The PDK used here is ASAP7 with modified .lib files: the timing, capacitance and power values were changed, while the .lef, .gds and wire RC files are unchanged. All results below are for the modified .lib, and differ from what the original PDK gives.

<file path="config.mk">
export PLATFORM = asap7
export DESIGN_NAME = screen_vram_arbiter
export DESIGN_NICKNAME = d
export VERILOG_FILES = /design/src/rtl/screen_vram_arbiter.sv
export SDC_FILE = /design/constraint.sdc
export NUM_CORES = 1
export LEC_CHECK = 0
export BUFFER_PORTS_ARGS = -buffer_cell BUFx2_ASAP7_75t_R
export CAP_MARGIN = 20
export CORE_MARGIN = 1.2
export CORE_UTILIZATION = 40
export CORNER = WC
export CTS_BUF_LIST = BUFx2_ASAP7_75t_R BUFx4_ASAP7_75t_R BUFx8_ASAP7_75t_R
export DETAILED_ROUTE_END_ITERATION = 16
export GPL_TIMING_DRIVEN = 0
export PLACE_DENSITY = 0.7
export SYNTH_ARGS = -nofsm -noshare
export SYNTH_HDL_FRONTEND = slang
export SYNTH_SLANG_ARGS = --single-unit
export TNS_END_PERCENT = 100
export WC_NLDM_LIB_FILES = /design/modified/asap7sc7p5t_AO_RVT_SS_nldm_211120.lib /design/modified/asap7sc7p5t_INVBUF_RVT_SS_nldm_220122.lib /design/modified/asap7sc7p5t_OA_RVT_SS_nldm_211120.lib /design/modified/asap7sc7p5t_SIMPLE_RVT_SS_nldm_211120.lib /design/modified/asap7sc7p5t_SEQ_RVT_SS_nldm_220123.lib
</file>
<file path="constraint.sdc">
# times in ps, capacitances in fF
create_clock -name clk -period 1370 [get_ports clk]
set_input_delay 205.5 -clock clk [delete_from_list [all_inputs] [get_ports clk]]
set_output_delay 205.5 -clock clk [all_outputs]
set_load 2 [all_outputs]
</file>
<file path="src/rtl/screen_vram_arbiter.sv">
// screen_vram_arbiter: shares the screen VRAM port between the CPU
// memory-mapped path and a linear fill engine (clear-screen, band fills).
module screen_vram_arbiter #(
  parameter int ADDR_W = 13,
  parameter int DATA_W = 16
) (
  input  logic              clk,
  input  logic              reset,
  input  logic              cpu_req,
  input  logic              cpu_we,
  input  logic [ADDR_W-1:0] cpu_addr,
  input  logic [DATA_W-1:0] cpu_wdata,
  output logic              cpu_ack,
  output logic [DATA_W-1:0] cpu_rdata,
  output logic              cpu_rvalid,
  input  logic              fill_start,
  input  logic [ADDR_W-1:0] fill_base,
  input  logic [ADDR_W:0]   fill_len,
  input  logic [DATA_W-1:0] fill_value,
  output logic              fill_busy,
  output logic              fill_done,
  output logic [DATA_W-1:0] scr_in,
  output logic              scr_load,
  output logic [ADDR_W-1:0] scr_address,
  input  logic [DATA_W-1:0] scr_out
);

  typedef enum logic {
    IDLE,
    FILL
  } state_e;

  localparam logic [ADDR_W-1:0] PTR_ONE = {{(ADDR_W-1){1'b0}}, 1'b1};
  localparam logic [ADDR_W:0]   REM_ONE = {{ADDR_W{1'b0}}, 1'b1};

  state_e            state_q, state_d;
  logic [ADDR_W-1:0] ptr_q, ptr_d;
  logic [ADDR_W:0]   rem_q, rem_d;
  logic [DATA_W-1:0] val_q, val_d;
  logic [1:0]        rd_tag_q, rd_tag_d;

  logic              cpu_ack_q, cpu_ack_d;
  logic [DATA_W-1:0] cpu_rdata_q, cpu_rdata_d;
  logic              cpu_rvalid_q, cpu_rvalid_d;
  logic              fill_busy_q, fill_busy_d;
  logic              fill_done_q, fill_done_d;
  logic [DATA_W-1:0] scr_in_q, scr_in_d;
  logic              scr_load_q, scr_load_d;
  logic [ADDR_W-1:0] scr_address_q, scr_address_d;

  logic              cpu_gnt;
  logic              fill_gnt;

  // A CPU grant is refused while its previous ack is still showing,
  // which is what lets the fill engine interleave under CPU saturation.
  always_comb begin
    cpu_gnt  = cpu_req && !cpu_ack_q;
    fill_gnt = !cpu_gnt && (state_q == FILL);
  end

  always_comb begin
    state_d       = state_q;
    ptr_d         = ptr_q;
    rem_d         = rem_q;
    val_d         = val_q;
    cpu_ack_d     = 1'b0;
    fill_done_d   = 1'b0;
    scr_load_d    = 1'b0;
    scr_in_d      = scr_in_q;
    scr_address_d = scr_address_q;

    rd_tag_d      = {rd_tag_q[0], cpu_gnt && !cpu_we};
    cpu_rvalid_d  = rd_tag_q[1];
    cpu_rdata_d   = rd_tag_q[1] ? scr_out : cpu_rdata_q;

    unique case (1'b1)
      cpu_gnt: begin
        scr_address_d = cpu_addr;
        scr_load_d    = cpu_we;
        scr_in_d      = cpu_wdata;
        cpu_ack_d     = 1'b1;
      end
      fill_gnt: begin
        scr_address_d = ptr_q;
        scr_load_d    = 1'b1;
        scr_in_d      = val_q;
      end
      default: ;
    endcase

    if (state_q == IDLE) begin
      if (fill_start) begin
        if (fill_len != '0) begin
          state_d = FILL;
          ptr_d   = fill_base;
          rem_d   = fill_len;
          val_d   = fill_value;
        end else begin
          fill_done_d = 1'b1;
        end
      end
    end else if (fill_gnt) begin
      ptr_d = ptr_q + PTR_ONE;
      rem_d = rem_q - REM_ONE;
      if (rem_q == REM_ONE) begin
        state_d     = IDLE;
        fill_done_d = 1'b1;
      end
    end

    fill_busy_d = (state_d == FILL);
  end

  always_ff @(posedge clk or posedge reset) begin
    if (reset) begin
      state_q       <= IDLE;
      ptr_q         <= '0;
      rem_q         <= '0;
      val_q         <= '0;
      rd_tag_q      <= '0;
      cpu_ack_q     <= 1'b0;
      cpu_rdata_q   <= '0;
      cpu_rvalid_q  <= 1'b0;
      fill_busy_q   <= 1'b0;
      fill_done_q   <= 1'b0;
      scr_in_q      <= '0;
      scr_load_q    <= 1'b0;
      scr_address_q <= '0;
    end else begin
      state_q       <= state_d;
      ptr_q         <= ptr_d;
      rem_q         <= rem_d;
      val_q         <= val_d;
      rd_tag_q      <= rd_tag_d;
      cpu_ack_q     <= cpu_ack_d;
      cpu_rdata_q   <= cpu_rdata_d;
      cpu_rvalid_q  <= cpu_rvalid_d;
      fill_busy_q   <= fill_busy_d;
      fill_done_q   <= fill_done_d;
      scr_in_q      <= scr_in_d;
      scr_load_q    <= scr_load_d;
      scr_address_q <= scr_address_d;
    end
  end

  assign cpu_ack     = cpu_ack_q;
  assign cpu_rdata   = cpu_rdata_q;
  assign cpu_rvalid  = cpu_rvalid_q;
  assign fill_busy   = fill_busy_q;
  assign fill_done   = fill_done_q;
  assign scr_in      = scr_in_q;
  assign scr_load    = scr_load_q;
  assign scr_address = scr_address_q;

endmodule

</file>
<file path="asap7_excerpts/config.mk">
# Some lines of asap7/config.mk
# A value set with ?= is a default, which the design's own settings replace.
export DONT_USE_CELLS          = *x1p*_ASAP7* *xp*_ASAP7*
export DONT_USE_CELLS          += SDF* ICG*
export MIN_ROUTING_LAYER       ?= M2
export MIN_CLK_ROUTING_LAYER   ?= M4
export MAX_ROUTING_LAYER       ?= M7
</file>
<file path="asap7_excerpts/tech.lef">
# Some lines of asap7/lef/asap7_tech_1x_201209.lef
LAYER M1
  TYPE ROUTING ;
  DIRECTION VERTICAL ;
  PITCH 0.036 ;
  WIDTH 0.018 ;
END M1
LAYER M2
  TYPE ROUTING ;
  DIRECTION HORIZONTAL ;
  WIDTH 0.018 ;
  PITCH 0.045 0.036 ;
END M2
LAYER M3
  TYPE ROUTING ;
  DIRECTION VERTICAL ;
  PITCH 0.036 ;
  WIDTH 0.018 ;
END M3
LAYER M4
  TYPE ROUTING ;
  DIRECTION HORIZONTAL ;
  PITCH 0.048 ;
  WIDTH 0.024 ;
END M4
LAYER M5
  TYPE ROUTING ;
  DIRECTION VERTICAL ;
  PITCH 0.048 ;
  WIDTH 0.024 ;
END M5
LAYER M6
  TYPE ROUTING ;
  DIRECTION HORIZONTAL ;
  PITCH 0.064 ;
  WIDTH 0.032 ;
END M6
LAYER M7
  TYPE ROUTING ;
  DIRECTION VERTICAL ;
  PITCH 0.064 ;
  WIDTH 0.032 ;
  TYPE ROUTING ;
  DIRECTION VERTICAL ;
END M7
# Some lines of asap7/lef/asap7sc7p5t_28_R_1x_220121a.lef
SITE asap7sc7p5t
  CLASS CORE ;
  SIZE 0.054 BY 0.270 ;
END asap7sc7p5t
</file>
<file path="asap7_excerpts/setRC.tcl">
# Some lines of asap7/setRC.tcl
# Resistance in kohm and capacitance in fF, per um of wire. Final timing uses extracted values instead.
set_layer_rc -layer M2 -resistance 4.62311E-02 -capacitance 1.84542E-01
set_layer_rc -layer M3 -resistance 3.63251E-02 -capacitance 1.53955E-01
set_layer_rc -layer M4 -resistance 2.03083E-02 -capacitance 1.89434E-01
set_layer_rc -layer M5 -resistance 1.93005E-02 -capacitance 1.71593E-01
set_layer_rc -layer M6 -resistance 1.18619E-02 -capacitance 1.76146E-01
set_layer_rc -layer M7 -resistance 1.25311E-02 -capacitance 1.47030E-01
set_wire_rc -signal -resistance 3.23151E-02 -capacitance 1.73323E-01
set_wire_rc -clock -resistance 5.13971E-02 -capacitance 1.44549E-01
</file>
<file path="asap7_excerpts/modified/cells.lib">
/* modified .lib: these are not the original PDK's values */
/* An excerpt, not the whole library; the values are the modified ones that the flow read. It holds,
   for a selection of cell families, the type with the most instances after synthesis of the first
   run. It also covers part of the worst setup path after synthesis of the first run. Some of that
   path's arcs have their delay table, with only the index points near the path's slews and loads.
   Further tables are examples, with their first few index points only. Units and nominal
   conditions, the same in each file, are given once. Other cells, attributes and tables are
   omitted. */
/* /design/modified/asap7sc7p5t_AO_RVT_SS_nldm_211120.lib (modified) */
library (asap7sc7p5t_AO_RVT_SS_nldm_211120) {
  delay_model : table_lookup;
  capacitive_load_unit (1,ff);
  leakage_power_unit : "1pW";
  time_unit : "1ps";
  voltage_unit : "1V";
  nom_voltage : 0.63;
  lu_table_template (delay_template_7x7_x1) {
    variable_1 : input_net_transition;
    variable_2 : total_output_net_capacitance;
  }
  power_lut_template (power_template_7x7_x1) {
    variable_1 : input_transition_time;
    variable_2 : total_output_net_capacitance;
  }
  cell (AO21x1_ASAP7_75t_R) {
    area : 0.08748;
    leakage_power () {
      value : 3143.27;
    }
    pin (Y) {
      direction : output;
      function : "(A1 * A2) + (B)";
      max_capacitance : 46.08;
      timing () {
        related_pin : "A1";
        timing_sense : positive_unate;
        timing_type : combinational;
        cell_rise (delay_template_7x7_x1) {
          index_1 ("5, 10, 20");
          index_2 ("0.72, 1.44, 2.88");
          values ( \
            "22.3227, 27.0728, 35.8243", \
            "23.465, 28.2179, 36.9682", \
            "25.6744, 30.3963, 39.1495" \
          );
        }
      }
      internal_power () {
        related_pin : "B";
        when : "(!A1 * !A2)";
        rise_power (power_template_7x7_x1) {
          index_1 ("5, 10, 20");
          index_2 ("0.72, 1.44, 2.88");
          values ( \
            "0.0776134, 0.0801594, 0.0821052", \
            "0.0753652, 0.0780098, 0.0801394", \
            "0.0712316, 0.0735715, 0.0762211" \
          );
        }
      }
    }
    pin (A1) {
      direction : input;
      capacitance : 0.653423;
    }
    pin (A2) {
      direction : input;
      capacitance : 0.67088;
    }
    pin (B) {
      direction : input;
      capacitance : 0.672009;
    }
  }
}
/* /design/modified/asap7sc7p5t_INVBUF_RVT_SS_nldm_220122.lib (modified) */
library (asap7sc7p5t_INVBUF_RVT_SS_nldm_211120) {
  lu_table_template (delay_template_7x7_x1) {
    variable_1 : input_net_transition;
    variable_2 : total_output_net_capacitance;
  }
  cell (BUFx2_ASAP7_75t_R) {
    area : 0.0729;
    leakage_power () {
      value : 2583.68;
    }
    pin (Y) {
      direction : output;
      function : "A";
      max_capacitance : 92.16;
      timing () {
        related_pin : "A";
        timing_sense : positive_unate;
        timing_type : combinational;
        cell_rise (delay_template_7x7_x1) {
          index_1 ("40, 80");
          index_2 ("5.76, 11.52");
          values ( \
            "66.1432, 89.9592", \
            "79.5415, 103.525" \
          );
        }
      }
    }
    pin (A) {
      direction : input;
      capacitance : 0.57741;
    }
  }
  cell (BUFx3_ASAP7_75t_R) {
    area : 0.08748;
    pin (Y) {
      direction : output;
      function : "A";
      max_capacitance : 92.16;
      timing () {
        related_pin : "A";
        timing_sense : positive_unate;
        timing_type : combinational;
        cell_rise (delay_template_7x7_x1) {
          index_1 ("40, 80");
          index_2 ("2.88, 5.76, 11.52");
          values ( \
            "48.1608, 56.6916, 72.8703", \
            "60.7785, 69.5347, 85.8371" \
          );
        }
      }
    }
    pin (A) {
      direction : input;
      capacitance : 0.669986;
    }
  }
  cell (INVx1_ASAP7_75t_R) {
    area : 0.04374;
    leakage_power () {
      value : 869.804;
    }
    pin (Y) {
      direction : output;
      function : "!A";
      max_capacitance : 46.08;
      timing () {
        related_pin : "A";
        timing_sense : negative_unate;
        timing_type : combinational;
        cell_rise (delay_template_7x7_x1) {
          index_1 ("5, 10, 20");
          index_2 ("0.72, 1.44");
          values ( \
            "8.74371, 12.8685", \
            "10.3008, 14.4541", \
            "13.3848, 17.6253" \
          );
        }
      }
    }
    pin (A) {
      direction : input;
      capacitance : 0.584554;
    }
  }
}
/* /design/modified/asap7sc7p5t_OA_RVT_SS_nldm_211120.lib (modified) */
library (asap7sc7p5t_OA_RVT_SS_nldm_211120) {
  lu_table_template (delay_template_7x7_x1) {
    variable_1 : input_net_transition;
    variable_2 : total_output_net_capacitance;
  }
  cell (OA211x2_ASAP7_75t_R) {
    area : 0.11664;
    leakage_power () {
      value : 3322.19;
    }
    pin (Y) {
      direction : output;
      function : "(A1 * B * C) + (A2 * B * C)";
      max_capacitance : 92.16;
    }
    pin (A1) {
      direction : input;
      capacitance : 0.461568;
    }
    pin (A2) {
      direction : input;
      capacitance : 0.491031;
    }
    pin (B) {
      direction : input;
      capacitance : 0.372241;
    }
    pin (C) {
      direction : input;
      capacitance : 0.382659;
    }
  }
  cell (OA21x2_ASAP7_75t_R) {
    area : 0.10206;
    pin (Y) {
      direction : output;
      function : "(A1 * B) + (A2 * B)";
      max_capacitance : 92.16;
      timing () {
        related_pin : "A2";
        timing_sense : positive_unate;
        timing_type : combinational;
        cell_rise (delay_template_7x7_x1) {
          index_1 ("40, 80");
          index_2 ("1.44, 2.88");
          values ( \
            "66.8207, 76.2031", \
            "82.8372, 92.3876" \
          );
        }
      }
    }
    pin (A1) {
      direction : input;
      capacitance : 0.523265;
    }
    pin (A2) {
      direction : input;
      capacitance : 0.553782;
    }
    pin (B) {
      direction : input;
      capacitance : 0.54224;
    }
  }
}
/* /design/modified/asap7sc7p5t_SIMPLE_RVT_SS_nldm_211120.lib (modified) */
library (asap7sc7p5t_SIMPLE_RVT_SS_nldm_211120) {
  lu_table_template (delay_template_7x7_x1) {
    variable_1 : input_net_transition;
    variable_2 : total_output_net_capacitance;
  }
  power_lut_template (power_template_7x7_x1) {
    variable_1 : input_transition_time;
    variable_2 : total_output_net_capacitance;
  }
  cell (AND2x2_ASAP7_75t_R) {
    area : 0.08748;
    leakage_power () {
      value : 2122.95;
    }
    pin (Y) {
      direction : output;
      function : "(A * B)";
      max_capacitance : 92.16;
      timing () {
        related_pin : "A";
        timing_sense : positive_unate;
        timing_type : combinational;
        cell_rise (delay_template_7x7_x1) {
          index_1 ("5, 10, 20");
          index_2 ("1.44, 2.88, 5.76");
          values ( \
            "34.8479, 41.8353, 54.1421", \
            "36.6039, 43.5879, 55.9034", \
            "39.83, 46.7922, 59.1038" \
          );
        }
      }
    }
    pin (A) {
      direction : input;
      capacitance : 0.451971;
    }
    pin (B) {
      direction : input;
      capacitance : 0.495292;
    }
  }
  cell (NAND2x1_ASAP7_75t_R) {
    area : 0.08748;
    leakage_power () {
      value : 1111.69;
    }
    pin (Y) {
      direction : output;
      function : "(!A) + (!B)";
      max_capacitance : 46.08;
      timing () {
        related_pin : "B";
        timing_sense : negative_unate;
        timing_type : combinational;
        cell_rise (delay_template_7x7_x1) {
          index_1 ("80, 160");
          index_2 ("0.72, 1.44, 2.88");
          values ( \
            "36.3123, 46.3884, 62.0981", \
            "48.7008, 62.6293, 84.4093" \
          );
        }
      }
      internal_power () {
        related_pin : "B";
        rise_power (power_template_7x7_x1) {
          index_1 ("5, 10, 20");
          index_2 ("0.72, 1.44, 2.88");
          values ( \
            "0.185801, 0.191612, 0.19584", \
            "0.17817, 0.185447, 0.190487", \
            "0.172244, 0.17617, 0.183517" \
          );
        }
      }
    }
    pin (A) {
      direction : input;
      capacitance : 1.27636;
    }
    pin (B) {
      direction : input;
      capacitance : 1.27573;
    }
  }
  cell (NOR2x1_ASAP7_75t_R) {
    area : 0.08748;
    leakage_power () {
      value : 2096.42;
    }
    pin (Y) {
      direction : output;
      function : "(!A * !B)";
      max_capacitance : 46.08;
      timing () {
        related_pin : "A";
        timing_sense : negative_unate;
        timing_type : combinational;
        cell_rise (delay_template_7x7_x1) {
          index_1 ("5, 10");
          index_2 ("0.72, 1.44");
          values ( \
            "17.5703, 23.4294", \
            "19.6268, 25.5294" \
          );
        }
      }
    }
    pin (A) {
      direction : input;
      capacitance : 0.921401;
    }
    pin (B) {
      direction : input;
      capacitance : 0.936541;
    }
  }
  cell (OR3x1_ASAP7_75t_R) {
    area : 0.08748;
    leakage_power () {
      value : 1442.09;
    }
    pin (Y) {
      direction : output;
      function : "(A) + (B) + (C)";
      max_capacitance : 46.08;
    }
    pin (A) {
      direction : input;
      capacitance : 0.768851;
    }
    pin (B) {
      direction : input;
      capacitance : 0.715264;
    }
    pin (C) {
      direction : input;
      capacitance : 0.715994;
    }
  }
  cell (OR4x1_ASAP7_75t_R) {
    area : 0.10206;
    pin (Y) {
      direction : output;
      function : "(A) + (B) + (C) + (D)";
      max_capacitance : 46.08;
      timing () {
        related_pin : "D";
        timing_sense : positive_unate;
        timing_type : combinational;
        cell_fall (delay_template_7x7_x1) {
          index_1 ("5, 10, 20, 40");
          index_2 ("0.72, 1.44, 2.88, 5.76");
          values ( \
            "88.7361, 98.5581, 114.366, 140.425", \
            "90.3398, 100.183, 115.936, 142.025", \
            "93.1398, 102.996, 118.744, 144.827", \
            "98.1112, 107.979, 123.715, 149.797" \
          );
        }
      }
    }
    pin (A) {
      direction : input;
      capacitance : 0.775583;
    }
    pin (B) {
      direction : input;
      capacitance : 0.713832;
    }
    pin (C) {
      direction : input;
      capacitance : 0.708194;
    }
    pin (D) {
      direction : input;
      capacitance : 0.734924;
    }
  }
  cell (TIEHIx1_ASAP7_75t_R) {
    area : 0.04374;
    leakage_power () {
      value : 1.19623;
    }
    pin (H) {
      direction : output;
      function : "1";
    }
  }
}
/* /design/modified/asap7sc7p5t_SEQ_RVT_SS_nldm_220123.lib (modified) */
library (asap7sc7p5t_SEQ_RVT_SS_nldm_220123) {
  lu_table_template (delay_template_7x7) {
    variable_1 : input_net_transition;
    variable_2 : total_output_net_capacitance;
  }
  power_lut_template (passive_power_template_7x1) {
    variable_1 : input_transition_time;
  }
  cell (DFFASRHQNx1_ASAP7_75t_R) {
    area : 0.37908;
    leakage_power () {
      value : 4444.87;
    }
    pin (QN) {
      direction : output;
      function : "IQN";
      max_capacitance : 46.08;
      timing () {
        related_pin : "CLK";
        timing_sense : non_unate;
        timing_type : rising_edge;
        cell_rise (delay_template_7x7) {
          index_1 ("5, 10");
          index_2 ("0.72, 1.44, 2.88");
          values ( \
            "83.7063, 92.7315, 107.697", \
            "85.7509, 94.7924, 109.754" \
          );
        }
      }
    }
    pin (CLK) {
      direction : input;
      capacitance : 0.546817;
      internal_power () {
        when : "(!D * !RESETN * !SETN * !QN)";
        rise_power (passive_power_template_7x1) {
          index_1 ("5, 10, 20");
          values ( \
            "0.210145, 0.208589, 0.206124" \
          );
        }
      }
    }
    pin (D) {
      direction : input;
      capacitance : 0.665042;
    }
    pin (RESETN) {
      direction : input;
      capacitance : 0.887072;
    }
    pin (SETN) {
      direction : input;
      capacitance : 1.29328;
    }
    ff (IQN,IQNN) {
      clear : "!SETN";
      clocked_on : "CLK";
      next_state : "!D";
      preset : "!RESETN";
    }
  }
}
</file>
The following results are with the modified .lib, not the original.
**Cells and area after synthesis of the first run, for the excerpt's cell types**

Instances and area:

| cell type | number | total area (µm²) |
|---|---|---|
| DFFASRHQNx1 | 95 | 36.013 |
| INVx1 | 71 | 3.106 |
| AO21x1 | 55 | 4.811 |
| NAND2x1 | 46 | 4.024 |
| BUFx2 | 34 | 2.479 |
| AND2x2 | 33 | 2.887 |
| OA211x2 | 27 | 3.149 |
| OA21x2 | 23 | 2.347 |
| NOR2x1 | 13 | 1.137 |
| OR3x1 | 12 | 1.050 |
| OR4x1 | 8 | 0.816 |
| BUFx3 | 2 | 0.175 |
| TIEHIx1 | 1 | 0.044 |
| other types (22) | 85 | 10.687 |
| all cells | 505 | 72.725 |

**Worst setup path after synthesis of the first run, arc by arc**

No wires, ideal clock.

- Kind: input to register
- Arrival at the input port: 205.5 ps

Arcs:

| cell type | arc | transitions | input transition (ps) | load capacitance (fF) | cell delay (ps) |
|---|---|---|---|---|---|
| OR4x1 | D -> Y | fall -> fall | 0.0 | 0.73 | 87.3 |
| OR4x1 | D -> Y | fall -> fall | 35.2 | 4.82 | 140.1 |
| NAND2x1 | B -> Y | fall -> rise | 97.3 | 1.78 | 53.9 |
| BUFx3 | A -> Y | rise -> rise | 62.6 | 7.60 | 69.1 |
| BUFx2 | A -> Y | rise -> rise | 54.9 | 6.98 | 76.2 |
| OA21x2 | A2 -> Y | rise -> rise | 70.9 | 0.67 | 74.1 |

- Arrival: 706.2 ps
- Required time: 1328.2 ps
- Setup slack: 622.0 ps

The following results are with the modified .lib, not the original.
==> results.yml, run 1 <==
synth:
  synthFlopType: "DFFASRHQNx1"
  ys_types: 35
  yosysMostFrequentCell: "DFFASRHQNx1"
  ys_ff_latch: 95
  synth_top_area_share_pct: 49.5
  ys_async_sr_fraction_pct: 100
  yosys.area.top_type: "DFFASRHQNx1"
  syn_avg_cell_area_sq_um: 0.144
  ys.warnings.count: 1
  synth.cell_area_sq_um: 72.7
  synthTopCellsByArea: "DFFASRHQNx1, AO21x1, NAND2x1, OA211x2, INVx1"
  synth_common_cells: "DFFASRHQNx1, INVx1, AO21x1"
  ys_seq_area_share_pct: 49.5
  synthCells: 505
die:
  start_util_pct: 41.0
  die_y_microns: 15.9
  ios: 143
  die_w_microns: 15.9
  core_area_sq_um: 177
  rows: 49
  die-area_sq_um: 252
sta:
  rsz0062_at_grt: "no"
  period_share_pct: 64.8
  period_minus_slack_ps: 887
  skew_ps: 12.1
  tightest_slew_ps: 167
  hold_viol: 0
  maxSlewHeadroom_pct: 47.9
  fin_setup_tns_ps: 0
  setup_viol: 0
  report.final.slew_viol_count: 0
  fmax_ghz: 1.13
outcome:
  status: "completed"
setup_path:
  cp_top_family: "buffers and inverters"
  cp_max_fo: 10
  cp.buffers_inverters: 5
  end_kind: "primary output"
  criticalPathCategory: "flop to primary output"
  cpMostUsedCell: "BUFx2"
  cp_cell_sequence: "INVx1 -> BUFx2 -> BUFx2 -> BUFx2 -> BUFx2"
  slowest_stage: "DFFASRHQNx1"
  worst_ep_required_time_ps: 1165
  max_stage_delay_ps: 136
  arrival_ps: 682
  cp-start-kind: "flop"
clock_network:
  clock_latency_ps: 135
  clock-sinks: 95
  cts.clk_slew.worst_paths_ps: 66
  ctsResizeCount: 0
  cts_tree: "done"
  postCtsHoldBufs: 0
  cts_max_level: 3
  clockBufferDepth: 2
  cts_buffers: 9
  root_buffer: "BUFx4"
  cts_setup_buffers: 0
cells_and_area:
  drive_above_1_share_pct: 39.2
  regArea_sq_um: 36.0
  num-fill-cells: 985
  multi_input_comb_area_sq_um: 30.6
  nets: 848
  area_delta_synth_final_pct: 27.5
  final-instance-count-excl-fill: 858
  diodes: 0
place:
  place_hpwl_mm: 1.40
  place_congestion: 0.556
  io_buffers: 142
  dp_cells: 842
routing:
  first_iter_violations: 119
  drt_pass1_iterations: 4
  ant_nets: 0
  wire_per_inst_microns: 2.11
  viasPerCell: 6.76
  routed_wl_mm: 1.81
  vias: 5799
  drc: 0
power_and_ir_drop:
  ir_drop_uv: 516
  p_leak_nw: 1230
  power_w: 0.000156
  powerDensity_nw_per_um2: 1680
global_routing:
  gr-total-overflow: 0
  grt_max_degree: 28
  grt_pass1_vias: 5559
  grtUsageTotal_pct: 8.84
  grt_pass1_wl_mm: 2.82
flow_run:
  maxCapViolCount: 0
hold_path:
  hold_class: "flop to flop"
==> sequential cells by signal (all words and copies together), names as in the netlist <==
register / flops
rd_tag_q: 2
fill_done: 1
rem_q: 14
cpu_rvalid: 1
cpu_rdata: 16
scr_in: 16
scr_load: 1
cpu_ack: 1
val_q: 16
fill_busy: 1
ptr_q: 13
scr_address: 13
==> kinds of logic after synthesis <==
| group | count (synthesis) | share of synthesized area (%) |
|---|---|---|
| buffers and inverters | 109 | 8.32 |
| other | 1 | 0.0601 |
| and+or+nand+nor | 144 | 18.1 |
| DFF | 95 | 49.5 |
| AOI/OAI and AO/OA | 156 | 24.0 |
==> path summary, 6_finish.rpt <==
| kind | to | slack, ps | cells after the start | start |
|---|---|---|---|---|
| worst max register to register | ptr_q[12] | 638 | 5 | ptr_q[2] |
| worst min-delay path | rd_tag_q[1] | 82 | 1 | rd_tag_q[0] |
| worst max-delay path | fill_busy | 483 | 5 | fill_busy |
| worst min register to register | rd_tag_q[1] | 82 | 1 | rd_tag_q[0] |
| max in group asynchronous | ptr_q[0] | 1032 | 5 | reset |
| min in group asynchronous | scr_in[10] | 83 | 2 | reset |
==> through the flow <==
| stage | setup slack, ps | util, % | hold slack, ps | instance area (sq um) |
|---|---|---|---|---|
| after floorplan | 622 | - | 72.9 | 76.8 |
| after global placement | 505 | 50.8 | 83.9 | 90.0 |
| after detailed placement | 506 | 51.4 | 85.5 | 91.0 |
| after CTS | 477 | 52.3 | 78.4 | 92.7 |
| after global routing | 448 | 52.3 | 70.6 | 92.7 |
| final | 483 | 52.3 | 82.3 | 92.7 |
==> worst reg2reg max path, stage by stage (launching register included) <==
cell	delay [ps]
DFFASRHQNx1	149
OR5x2	174
OR5x1	156
OR5x1	144
AND2x2	61
AOI21x1	19
==> power by group <==
group | switching [W] | internal (W) | leakage (nW)
clock | 0.0000257 | 0.00000783 | 31.4
sequential | 0.00000858 | 0.0000637 | 271
combinational | 0.0000266 | 0.0000223 | 931
total | 0.0000609 | 0.0000938 | 1230
==> metal layers <==
metal	up-vias	track usage, %	routed length, microns	share of wire, %
M3	453	17.0	833	46
M4	82	3.19	246	14
M2	3147	20.2	638	35
M6	0	0	0	0
M7	-	0	0	0
M5	0	3.11	93	5.1
M1	2117	-	-	-
==> cells in the final DEF, fill, tap and decap left out, types with 4 or more instances in the layout <==
cell | synthesis | layout
NAND2x1 | 46 | 46
OR3x1 | 12 | 12
BUFx4 | 0 | 9
AO21x1 | 55 | 55
OAI21x1 | 9 | 9
OA211x2 | 27 | 27
AND5x1 | 4 | 4
OR4x1 | 8 | 8
AO32x1 | 10 | 10
AND3x1 | 8 | 8
BUFx2 | 34 | 177
INVx1 | 71 | 70
DFFASRHQNx1 | 95 | 95
OR2x2 | 9 | 9
NOR2x1 | 13 | 13
OA21x2 | 23 | 23
AND4x1 | 4 | 4
AOI22x1 | 6 | 6
TIEHIx1 | 1 | 95
AND2x2 | 33 | 33
AOI211x1 | 11 | 11
AOI21x1 | 7 | 7
==> area by class of cell <==
class	count	share of cell area, %
Buffer	38	3.18
Clock buffer	10	1.07
Multi-Input combinational cell	300	33.0
Tie cell	95	4.48
Tap cell	98	3.08
Clock inverter	6	0.771
Sequential cell	95	38.8
Timing Repair Buffer	145	12.1
Inverter	71	3.40
(Power assumes the default switching activity.)
==> run 2: changes to the inputs <==
==> constraint.sdc (replaced) <==
# times in ps, capacitances in fF
create_clock -name clk -period 830 [get_ports clk]
set_input_delay 124.5 -clock clk [delete_from_list [all_inputs] [get_ports clk]]
set_output_delay 124.5 -clock clk [all_outputs]
set_load 2 [all_outputs]
The following results are with the modified .lib, not the original.
==> run 2 against run 1 <==
Wire length decreased by 0.39%. First-iteration DRC count increased by 0.84%. Clock power increased by 64%.
==> results.yml, run 2 (synthesis results as in run 1) <==
clock_network:
  clock-sinks: 95
  cts_max_level: 3
  cts_setup_buffers: 0
  cts.clk_slew.worst_paths_ps: 64
  cts_buffers: 9
  clockBufferDepth: 2
  root_buffer: "BUFx4"
  clock_latency_ps: 134
  cts_tree: "done"
  ctsResizeCount: 0
cells_and_area:
  regArea_sq_um: 36.0
  nets: 861
  num-fill-cells: 980
  multi_input_comb_area_sq_um: 30.6
  area_delta_synth_final_pct: 28.8
  final_cell_mix: "BUFx2, DFFASRHQNx1, TIEHIx1"
  drive_above_1_share_pct: 40.2
  diodes: 0
  mostFrequentLayoutCell: "BUFx2"
  final-instance-count-excl-fill: 871
global_routing:
  gr-total-overflow: 0
  grtUsageTotal_pct: 8.84
  grt_pass1_vias: 5567
  grt_pass1_wl_mm: 2.82
  grtUsagem2_pct: 20.2
  grt_max_degree: 28
  grt_busiest_layer: "M2"
  gr-usage-m3_pct: 17.0
  grt_util_m4_pct: 3.19
setup_path:
  end_kind: "primary output"
  cp-start-kind: "flop"
  arrival_ps: 628
  cp.depth: 4
  r2r_slack_ps: 95
  max_stage_delay_ps: 147
  worst_ep_required_time_ps: 706
  slowest_stage: "BUFx2"
  reg2reg_depth: 5
  rr_startpoint: "ptr_q[2]"
  cp_top_family: "buffers and inverters"
  cp_cell_sequence: "INVx1 -> BUFx2 -> BUFx2 -> BUFx2"
  cp.buffers_inverters: 4
  r2r-end: "ptr_q[12]"
  cpMostUsedCell: "BUFx2"
  criticalPathCategory: "flop to primary output"
  cp_max_fo: 19
sta:
  period_minus_slack_ps: 752
  fin_setup_tns_ps: 0
  setup_viol: 0
  report.final.slew_viol_count: 0
  fmax_ghz: 1.33
  rsz0062_at_grt: "no"
  skew_ps: 11.4
  period_share_pct: 90.6
  setup_slack_ps: 78.0
  tightest_slew_ps: 238
  hold_viol: 0
  maxSlewHeadroom_pct: 25.7
place:
  io_buffers: 142
  dp_slack_ps: 46.8
  dp_cells: 842
  place_congestion: 0.556
  place_hpwl_mm: 1.40
routing:
  viasPerCell: 6.71
  routed_wl_mm: 1.80
  drt_pass1_iterations: 3
  wl_m2_microns: 635
  drc: 0
  vias: 5842
  first_iter_violations: 120
  ant_nets: 0
  dr_wl_m3_microns: 832
  wire_per_inst_microns: 2.07
  m4_length_microns: 245
die:
  ios: 143
  core_area_sq_um: 177
  die_y_microns: 15.9
  rows: 49
  start_util_pct: 41.0
  die_w_microns: 15.9
  die-area_sq_um: 252
hold_path:
  min_path_cells: 2
  min-delay-start: "scr_out[1]"
  worstHoldEndpoint: "cpu_rdata[1]"
  hold_class: "primary input to flop"
power_and_ir_drop:
  ir_drop_uv: 852
  p_leak_nw: 1250
  powerDensity_nw_per_um2: 2740
  power_w: 0.000257
flow_run:
  maxCapViolCount: 0
outcome:
  status: "completed"
==> run 2: worst max-delay path by stage <==
| stage | from | endpoint | slack (ps) |
|---|---|---|---|
| after floorplan | ptr_q[2] | ptr_q[12] | 143 |
| after global placement | fill_len[9] | val_q[11] | 46 |
| after detailed placement | fill_len[9] | val_q[9] | 47 |
| after CTS | fill_busy | fill_busy | 18 |
| after global routing | fill_busy | fill_busy | 38 |
| final | fill_busy | fill_busy | 78 |
==> run 2: power by group <==
part | switching, W | total [W] | internal (W)
clock | 0.0000422 | 0.0000551 | 0.0000129
combinational | 0.0000440 | 0.0000821 | 0.0000371
sequential | 0.0000141 | 0.000120 | 0.000105
total | 0.000100 | 0.000257 | 0.000155
==> run 2: final cells by class <==
class                      instances  area share (%)
inverter                          71            3.36
tap                               98            3.05
clock inverter                     6           0.763
clock buffer                      10            1.06
timing repair buffer             159            13.1
buffer                            37            3.07
tie                               95            4.44
sequential                        95            38.5
multi-input combinational        300            32.7
==> run 2: repair_timing <==
| action | in CTS | in global routing |
|---|---|---|
| setup endpoints to repair | 0 | 1 |
| hold buffers | 1 | 13 |
| endpoints found under the hold margin | 7 | 13 |
==> run 2: worst register-to-register path: stages (launching register included) <==
cell and delay, ps:
DFFASRHQNx1 149, OR5x2 174, OR5x1 156, OR5x1 145
AND2x2 62, AOI21x1 19
==> run 2: routing by layer <==
| layer | vias to the layer above | share of wire [%] |
|---|---|---|
| M5 | 0 | 5.0 |
| M1 | 2143 | - |
| M7 | - | 0 |
| M3 | 463 | 46 |
| M4 | 81 | 14 |
| M6 | 0 | 0 |
| M2 | 3155 | 35 |
==> run 2: through the flow <==
step	hold WS [ps]	cell area [sq um]	util, %
2_1_floorplan	72.9	76.8	-
3_3_place_gp	83.9	90.0	50.8
3_5_place_dp	85.5	91.0	51.4
4_1_cts	2.75	92.8	52.4
5_1_grt	0.0914	93.6	52.9
6_report	10.8	93.6	52.9
==> run 3: changes to the inputs <==
--- a/config.mk
+++ b/config.mk
@@ -10,9 +10,11 @@
 export CORE_MARGIN = 1.2
 export CORE_UTILIZATION = 40
 export CORNER = WC
-export CTS_BUF_LIST = BUFx2_ASAP7_75t_R BUFx4_ASAP7_75t_R BUFx8_ASAP7_75t_R
+export CTS_BUF_LIST = BUFx8_ASAP7_75t_R
 export DETAILED_ROUTE_END_ITERATION = 16
 export GPL_TIMING_DRIVEN = 0
+export HOLD_SLACK_MARGIN = 15.0
+export MAX_ROUTING_LAYER = M5
 export PLACE_DENSITY = 0.7
 export SYNTH_ARGS = -nofsm -noshare
 export SYNTH_HDL_FRONTEND = slang
The following results are with the modified .lib, not the original.
==> run 3 against run 2 <==
Largest cell class unchanged. Critical endpoint unchanged. Setup slack worse by 23 ps. Combinational power is 0.6% lower. Clock skew shrank 2.4 ps. Sequential power about the same. First-iteration DRC count increased by 2.5%.
==> results.yml, run 3 (synthesis results as in run 1) <==
outcome:
  status: "completed"
setup_path:
  worst_ep_required_time_ps: 706
  r2r_slack_ps: 96
  rr_startpoint: "ptr_q[2]"
  max_stage_delay_ps: 129
  cp_max_fo: 10
  cp.buffers_inverters: 5
  end_kind: "primary output"
  slowest_stage: "DFFASRHQNx1"
  cp_top_family: "buffers and inverters"
  cp-start-kind: "flop"
  cpMostUsedCell: "BUFx2"
  startpoint: "fill_busy"
  arrival_ps: 651
  criticalPathCategory: "flop to primary output"
  cp_cell_sequence: "INVx1 -> BUFx2 -> BUFx2 -> BUFx2 -> BUFx2"
die:
  rows: 49
  core_area_sq_um: 177
  die_w_microns: 15.9
  ios: 143
  die-area_sq_um: 252
  start_util_pct: 41.0
  die_y_microns: 15.9
routing:
  wl_m2_microns: 656
  drt_pass1_iterations: 4
  wire_per_inst_microns: 2.12
  viasPerCell: 6.71
  first_iter_violations: 123
  routed_wl_mm: 1.82
  drc: 0
  vias: 5761
  ant_nets: 0
  m4_length_microns: 231
  dr_wl_m3_microns: 829
sta:
  fin_setup_tns_ps: 0
  hold_viol: 0
  report.final.slew_viol_count: 0
  rsz0062_at_grt: "no"
  period_share_pct: 93.4
  maxSlewHeadroom_pct: 46.8
  tightest_slew_ps: 170
  period_minus_slack_ps: 775
  setup_viol: 0
  skew_ps: 9.06
  fmax_ghz: 1.29
clock_network:
  postCtsHoldBufs: 0
  cts.clk_slew.worst_paths_ps: 40
  cts_setup_buffers: 0
  cts_buffers: 9
  ctsResizeCount: 0
  cts_max_level: 3
  cts_tree: "done"
  root_buffer: "BUFx8"
  clockBufferDepth: 2
  clock_latency_ps: 109
  clock-sinks: 95
place:
  place_congestion: 0.612
  place_hpwl_mm: 1.40
  io_buffers: 142
power_and_ir_drop:
  p_leak_nw: 1250
  powerDensity_nw_per_um2: 2850
  power_w: 0.000266
  ir_drop_uv: 875
cells_and_area:
  multi_input_comb_area_sq_um: 30.6
  mostFrequentLayoutCell: "BUFx2"
  drive_above_1_share_pct: 39.1
  nets: 848
  final_util_pct: 52.7
  regArea_sq_um: 36.0
  area_delta_synth_final_pct: 28.3
  diodes: 0
  final_cell_mix: "BUFx2, DFFASRHQNx1, TIEHIx1"
  num-fill-cells: 984
global_routing:
  gr-total-overflow: 0
  grt_pass1_wl_mm: 2.83
  grtUsageTotal_pct: 11.6
  grt_max_degree: 28
  grt_pass1_vias: 5572
hold_path:
  hold_class: "primary input to async pin"
flow_run:
  maxCapViolCount: 0
## run 3: where the power goes
| group | total, W | leakage (nW) | switching (W) | internal (W) |
|---|---|---|---|---|
| Sequential | 0.000120 | 271 | 0.0000141 | 0.000105 |
| Combinational | 0.0000816 | 931 | 0.0000439 | 0.0000367 |
| Clock | 0.0000647 | 50.8 | 0.0000439 | 0.0000208 |
| Total | 0.000266 | 1250 | 0.000102 | 0.000163 |
## run 3: layout make-up
type                            instances  area share, %
Buffer                                 38           3.16
Clock buffer                            9           1.69
Clock inverter                          7          0.812
Inverter                               71           3.37
Multi-Input combinational cell        300           32.8
Sequential cell                        95           38.6
Tap cell                               98           3.06
Tie cell                               95           4.45
Timing Repair Buffer                  145           12.1
## run 3: path summary, 6_finish.rpt
path	end	cells past startpoint
max	fill_busy	5
min	scr_in[13]	2
max reg2reg	ptr_q[12]	5
min reg2reg	rd_tag_q[1]	1
max in group asynchronous	ptr_q[0]	5
min in group clk	rd_tag_q[0]	2
## run 3: worst reg2reg max path: cells and delay by family (launching register included)
kind | cells | stage delay, ps
simple gates | 4 | 539
flops | 1 | 141
compound gates | 1 | 20
## run 3: per-layer routing
| metal | part of all wire (%) | vias up | track usage [%] |
|---|---|---|---|
| M1 | - | 2117 | - |
| M2 | 36 | 3124 | 20.3 |
| M3 | 46 | 438 | 17.0 |
| M4 | 13 | 82 | 3.03 |
| M5 | 5.6 | 0 | 3.43 |
| M6 | 0 | 0 | - |
| M7 | 0 | - | - |
## run 3: metrics by stage
step           worst slack [ps]  area [sq um]  hold WS (ps)  std cells
4_1_cts                    50.5          93.3          31.9        858
6_report                   54.6          93.3          32.8        858
3_5_place_dp               46.7          91.0          85.5        842
2_1_floorplan               143          76.8          72.9        599
3_3_place_gp               46.2          90.0          83.9        839
5_1_grt                    24.4          93.3          26.8        858
